**src/rtl/multicycle_control_fsm.sv**
```systemverilog
// Multi-cycle RV32I control unit: Moore FSM sequencing fetch/decode/execute over a shared
// datapath, with memory-ready stalls, optional access timeout and a retired-instruction counter.
module multicycle_control_fsm #(
    parameter int CNT_W       = 32,
    parameter int MEM_TIMEOUT = 0
) (
    input  logic             clk,
    input  logic             rst_n,
    input  logic [6:0]       opcode,
    input  logic             mem_ready,
    output logic             pc_update,
    output logic             branch,
    output logic             adr_src,
    output logic             mem_read,
    output logic             mem_write,
    output logic             ir_write,
    output logic [1:0]       result_src,
    output logic [1:0]       aluop,
    output logic [1:0]       alu_src_a,
    output logic [1:0]       alu_src_b,
    output logic             reg_write,
    output logic             illegal_op,
    output logic             mem_timeout,
    output logic [CNT_W-1:0] retired,
    output logic [3:0]       state_o
);

    typedef enum logic [3:0] {
        S_FETCH    = 4'd0,
        S_DECODE   = 4'd1,
        S_MEMADR   = 4'd2,
        S_MEMREAD  = 4'd3,
        S_MEMWB    = 4'd4,
        S_MEMWRITE = 4'd5,
        S_EXEC_R   = 4'd6,
        S_EXEC_I   = 4'd7,
        S_ALUWB    = 4'd8,
        S_BEQ      = 4'd9,
        S_JAL      = 4'd10,
        S_ILLEGAL  = 4'd11
    } state_t;

    localparam logic [6:0] OP_LOAD  = 7'b0000011;
    localparam logic [6:0] OP_STORE = 7'b0100011;
    localparam logic [6:0] OP_R     = 7'b0110011;
    localparam logic [6:0] OP_I     = 7'b0010011;
    localparam logic [6:0] OP_BEQ   = 7'b1100011;
    localparam logic [6:0] OP_JAL   = 7'b1101111;

    // The abort fires on the edge that would make the wait count equal MEM_TIMEOUT.
    localparam logic        TO_EN  = (MEM_TIMEOUT > 0) ? 1'b1 : 1'b0;
    localparam logic [15:0] TO_LIM = (MEM_TIMEOUT > 0) ? 16'(MEM_TIMEOUT - 1) : 16'd0;

    state_t            state_r;
    state_t            state_next_s;
    logic [15:0]       wait_cnt_r;
    logic [CNT_W-1:0]  retired_r;
    logic              mem_timeout_r;
    logic              wait_state_s;
    logic              timeout_hit_s;
    logic              retire_s;

    assign wait_state_s  = (state_r == S_FETCH) || (state_r == S_MEMREAD) || (state_r == S_MEMWRITE);
    assign timeout_hit_s = TO_EN && wait_state_s && !mem_ready && (wait_cnt_r == TO_LIM);

    // Next-state and retire decision
    always_comb begin
        state_next_s = state_r;
        retire_s     = 1'b0;
        case (state_r)
            S_FETCH: begin
                if (mem_ready) state_next_s = S_DECODE;
                else           state_next_s = S_FETCH;
            end
            S_DECODE: begin
                case (opcode)
                    OP_LOAD, OP_STORE: state_next_s = S_MEMADR;
                    OP_R:              state_next_s = S_EXEC_R;
                    OP_I:              state_next_s = S_EXEC_I;
                    OP_BEQ:            state_next_s = S_BEQ;
                    OP_JAL:            state_next_s = S_JAL;
                    default:           state_next_s = S_ILLEGAL;
                endcase
            end
            S_MEMADR: begin
                if (opcode == OP_LOAD) state_next_s = S_MEMREAD;
                else                   state_next_s = S_MEMWRITE;
            end
            S_MEMREAD: begin
                if (mem_ready) state_next_s = S_MEMWB;
                else           state_next_s = S_MEMREAD;
            end
            S_MEMWB: begin
                state_next_s = S_FETCH;
                retire_s     = 1'b1;
            end
            S_MEMWRITE: begin
                if (mem_ready) begin
                    state_next_s = S_FETCH;
                    retire_s     = 1'b1;
                end else begin
                    state_next_s = S_MEMWRITE;
                end
            end
            S_EXEC_R:  state_next_s = S_ALUWB;
            S_EXEC_I:  state_next_s = S_ALUWB;
            S_ALUWB: begin
                state_next_s = S_FETCH;
                retire_s     = 1'b1;
            end
            S_BEQ: begin
                state_next_s = S_FETCH;
                retire_s     = 1'b1;
            end
            S_JAL:     state_next_s = S_ALUWB;
            S_ILLEGAL: state_next_s = S_FETCH;
            default:   state_next_s = S_FETCH;
        endcase
        if (timeout_hit_s) begin
            state_next_s = S_FETCH;
            retire_s     = 1'b0;
        end else begin
            state_next_s = state_next_s;
        end
    end

    // State register, wait counter, retire counter and timeout pulse
    always_ff @(posedge clk or negedge rst_n) begin
        if (!rst_n) begin
            state_r       <= S_FETCH;
            wait_cnt_r    <= 16'd0;
            retired_r     <= {CNT_W{1'b0}};
            mem_timeout_r <= 1'b0;
        end else begin
            state_r       <= state_next_s;
            mem_timeout_r <= timeout_hit_s;
            if (timeout_hit_s || (state_next_s != state_r)) begin
                wait_cnt_r <= 16'd0;
            end else if (wait_state_s && !mem_ready && (wait_cnt_r != 16'hFFFF)) begin
                wait_cnt_r <= wait_cnt_r + 16'd1;
            end else begin
                wait_cnt_r <= wait_cnt_r;
            end
            if (retire_s) begin
                retired_r <= retired_r + {{(CNT_W-1){1'b0}}, 1'b1};
            end else begin
                retired_r <= retired_r;
            end
        end
    end

    // Moore output decode; held at zero while reset is asserted
    always_comb begin
        pc_update  = 1'b0;
        branch     = 1'b0;
        adr_src    = 1'b0;
        mem_read   = 1'b0;
        mem_write  = 1'b0;
        ir_write   = 1'b0;
        result_src = 2'b00;
        aluop      = 2'b00;
        alu_src_a  = 2'b00;
        alu_src_b  = 2'b00;
        reg_write  = 1'b0;
        illegal_op = 1'b0;
        if (!rst_n) begin
            pc_update = 1'b0;
        end else begin
            case (state_r)
                S_FETCH: begin
                    mem_read   = 1'b1;
                    alu_src_b  = 2'b10;
                    result_src = 2'b10;
                    ir_write   = mem_ready;
                    pc_update  = mem_ready;
                end
                S_DECODE: begin
                    alu_src_a = 2'b01;
                    alu_src_b = 2'b01;
                end
                S_MEMADR: begin
                    alu_src_a = 2'b10;
                    alu_src_b = 2'b01;
                end
                S_MEMREAD: begin
                    adr_src  = 1'b1;
                    mem_read = 1'b1;
                end
                S_MEMWB: begin
                    result_src = 2'b01;
                    reg_write  = 1'b1;
                end
                S_MEMWRITE: begin
                    adr_src   = 1'b1;
                    mem_write = 1'b1;
                end
                S_EXEC_R: begin
                    alu_src_a = 2'b10;
                    aluop     = 2'b10;
                end
                S_EXEC_I: begin
                    alu_src_a = 2'b10;
                    alu_src_b = 2'b01;
                    aluop     = 2'b10;
                end
                S_ALUWB:   reg_write = 1'b1;
                S_BEQ: begin
                    alu_src_a = 2'b10;
                    aluop     = 2'b01;
                    branch    = 1'b1;
                end
                S_JAL: begin
                    alu_src_a = 2'b01;
                    alu_src_b = 2'b10;
                    pc_update = 1'b1;
                end
                S_ILLEGAL: illegal_op = 1'b1;
                default:   illegal_op = 1'b0;
            endcase
        end
    end

    assign mem_timeout = mem_timeout_r;
    assign retired     = retired_r;
    assign state_o     = state_r;

endmodule

```
**config.mk**
```make
export PLATFORM = ihp-sg13g2
export DESIGN_NAME = multicycle_control_fsm
export DESIGN_NICKNAME = d
export VERILOG_FILES = /design/src/rtl/multicycle_control_fsm.sv
export SDC_FILE = /design/constraint.sdc
export NUM_CORES = 1
export LEC_CHECK = 0
export BUFFER_PORTS_ARGS = -buffer_cell sg13g2_buf_2
export CORE_ASPECT_RATIO = 0.5
export CORE_MARGIN = 18
export CORE_UTILIZATION = 30
export DETAILED_ROUTE_END_ITERATION = 8
export GPL_ROUTABILITY_DRIVEN = 0
export SYNTH_ARGS = -nofsm -noshare
export SYNTH_HDL_FRONTEND = slang
export SYNTH_SLANG_ARGS = --single-unit
```
**constraint.sdc**
```tcl
create_clock -name clk -period 1.38 [get_ports clk]
set_input_delay 0.345 -clock clk [delete_from_list [all_inputs] [get_ports clk]]
set_output_delay 0.345 -clock clk [all_outputs]
set_load 0.02 [all_outputs]
```
==> impl_metrics.csv <==
group,metric,value,unit
run_status,run_status,"finished, final reports clean",
cts,cts_buffer_depth,2,
cts,cts_tree,"done",
timing,setup_tns,0,ns
hold_path,whs_path_depth,1,
worst_setup_path,critical-path-max-stage-delay,0.24,ns
drt,routed_wl,7640,microns
timing,final.period_utilization,0.940,
yosys,yosysTopAreaCellShare,0.486,
place,hpwl,6240,microns
drt,drc,0,
global_routing,use_metal2,0.128,
worst_setup_path,cp_max_fo,4,
cts,clk_pin_slew,0.03,ns
cells_and_area,num_antenna_cells,0,
worst_setup_path,ff2ff_path_depth,6,
drt,viasPerCell,5.67,
floorplanning,coreArea,0.0117,sq mm
yosys,ys_warn_count,1,
cts,cts-buffers-inserted,9,
global_routing,use_metal4,0,
drt,num_vias,1798,
timing,finClkSkew,0.00264,ns
global_routing,grt_max_degree,9,
place,io_buffers,61,
yosys,syn_inst,218,
worst_setup_path,crit_arrival,1.35,ns
timing,drv_fanout,0,
floorplanning,initial_utilization,0.309,
yosys,synth_fp_nets,228,
power_and_ir_drop,p_leak,463,nW
global_routing,use_metal3,0.0739,
yosys,ys_top_cells_by_count,"36 x dfrbpq_1, 21 x nand2_1, 21 x xnor2_1, 13 x nand2b_1",
cells_and_area,drive_gt1_frac,0.274,
worst_setup_path,reg2reg_from,"retired[4]",
cts,clk_latency,0.17,ns
worst_setup_path,crit_family,"simple AND/OR/NAND/NOR gates",
timing,worstMarginPinSlew,0.335,ns
worst_setup_path,worstPathCellList,"nand4_1 > buf_2 > nor4_2 > nand3_1 > or4_1 > xnor2_1",
timing,timing.fmax,0.771,GHz
drt,drt-pass1-iter-count,4,
global_routing,grt.busiest_layer,"Metal2",
yosys,synth_top_cell_by_area,"dfrbpq_1",
worst_setup_path,slowest_stage,"or4_1",
cts,clockRootBuffer,"buf_8",
hold_path,holdPathEnd,"retired[31]",
global_routing,overflow,0,
timing,setup_violations,0,
yosys,yosysMostFrequentCell,"dfrbpq_1",
drt,routedWlPerCell,24.1,microns
cts,ctsHoldBuffers,0,
yosys,syn_area_per_cell,16.6,sq um
floorplanning,die_h,114,microns
drt,drt_first_iter_violations,91,
timing,relSlewSlack,0.866,
hold_path,min_from,"retired[31]",
worst_setup_path,ff2ff_setup_slack,0.08,ns
timing,slew_violations,0,
global_routing,grt_pass1_wl,11900,microns
worst_setup_path,critPathRequiredTime,1.43,ns
hold_path,hold_class,"reg2reg",
yosys,synth_area,0.00363,sq mm
global_routing,antenna_found_initial,0,
run,drv_cap,0,
floorplanning,die_x,192,microns
worst_setup_path,critical_path_buf_inv_count,1,
worst_setup_path,r2r_end,"retired[31]",
cts,htree_levels,3,
floorplanning,num_tap_cells,0,
drt,ant_nets,0,
worst_setup_path,end_kind,"register",
global_routing,grt_pass1_vias,1899,
global_routing,grtUsageTotal,0.0486,
floorplanning,die_area,0.0218,sq mm
power_and_ir_drop,power_density,729,mW/mm^2
cts,numClockSinks,36,
cells_and_area,area_growth,28.6,%
timing,hold-worst-slack,0.275,ns
worst_setup_path,critPathKind,"reg2reg",
yosys,seq_area_frac_synth,0.486,
floorplanning,io_pins,63,
timing,period_needed,1.30,ns
power_and_ir_drop,ir_drop,8.58,mV
cells_and_area,final_nets,325,
worst_setup_path,startpoint_type,"register",
floorplanning,rows,20,
yosys,ys_ff_latch,36,
timing,hold_viol_final,0,
yosys,ys_types,27,
timing,rsz0062_at_grt,"false",
yosys,ys.flop_type,"dfrbpq_1",
yosys,synthTopCellsByArea,"dfrbpq_1 49%, xnor2_1 8.4%, xor2_1 4.8%",
==> worst reg2reg max path, stage by stage, from the launching register on <==
cell and delay [ns]:
dfrbpq_1 0.21, nand4_1 0.18, buf_2 0.14, nor4_2 0.17
nand3_1 0.15, or4_1 0.24, xnor2_1 0.09
==> per-stage QoR <==
stage / power [mW] / util / worst slack [ns] / instances / area [sq um]
6_report: 3.40 / 0.398 / 0.0833 / 317 / 4660
5_1_grt: 3.57 / 0.398 / 0.00305 / 317 / 4660
4_1_cts: 3.37 / 0.391 / 0.00562 / 314 / 4580
3_5_place_dp: 2.58 / 0.369 / -0.00628 / 301 / 4330
3_3_place_gp: 2.55 / 0.369 / 0.0385 / 301 / 4330
2_1_floorplan: 2.23 / - / 0.0523 / 218 / 3630
==> where the power goes <==
part           total, mW  internal [mW]  switching [mW]
sequential          1.66           1.58          0.0857
combinational      0.975          0.435           0.540
clock              0.764          0.486           0.277
total               3.40           2.50           0.903
==> layout make-up <==
class / instances / area, sq um
tie: 1 / 7.26
multi-input combinational: 163 / 1740
clock buffer: 9 / 212
clock inverter: 4 / 21.8
fill: 756 / 7060
timing repair buffer: 96 / 867
inverter: 8 / 43.5
sequential: 36 / 1770
==> logic make-up after synthesis <==
| kind of cell | share of synthesized area |
|---|---|
| multiplexers | 0.00500 |
| other | 0.00200 |
| XOR/XNOR | 0.132 |
| AND/OR/NAND/NOR | 0.290 |
| AO/OA/AOI/OAI | 0.0480 |
| flip-flops | 0.486 |
| buffers and inverters | 0.0365 |
==> registers in the layout, summed over array words and instances, names as in the netlist <==
register,cells
retired,32
state_o,4
==> cell usage in the layout (no fill, tap or decap), types with 12 or more instances in the layout <==
master,synthesis,final
nand2b_1,13,13
buf_2,1,64
nor3_1,12,12
nand2_1,21,21
buf_1,7,27
inv_1,8,12
nand3_1,12,12
dfrbpq_1,36,34
xor2_1,12,12
xnor2_1,21,21
==> per-layer routing <==
layer	share of wire	routed length, microns
Metal2	0.57	4370
Metal3	0.42	3210
Metal4	0.0085	65
Metal5	0	0
==> timing repair <==
action	4_1_cts	5_1_grt
setup endpoints to repair	4	23
resized for setup	3	13
gates cloned	0	0
setup buffers	0	3
pin swaps	0	2
hold endpoints to repair	0	0
==> how the worst max path moves through the flow <==
| stage | slack, ns | from | end | depth (start not counted) |
|---|---|---|---|---|
| after global routing | 0.003 | state_o[2] | alu_src_b[0] | 6 |
| after detailed placement | -0.006 | mem_ready | retired[30] | 7 |
| final | 0.08 | retired[4] | retired[31] | 6 |
| after floorplan | 0.05 | retired[2] | retired[31] | 5 |
| after global placement | 0.04 | mem_ready | retired[30] | 7 |
| after CTS | 0.006 | state_o[1] | alu_src_b[0] | 6 |
No activity file was read; power rests on OpenSTA's default activity.
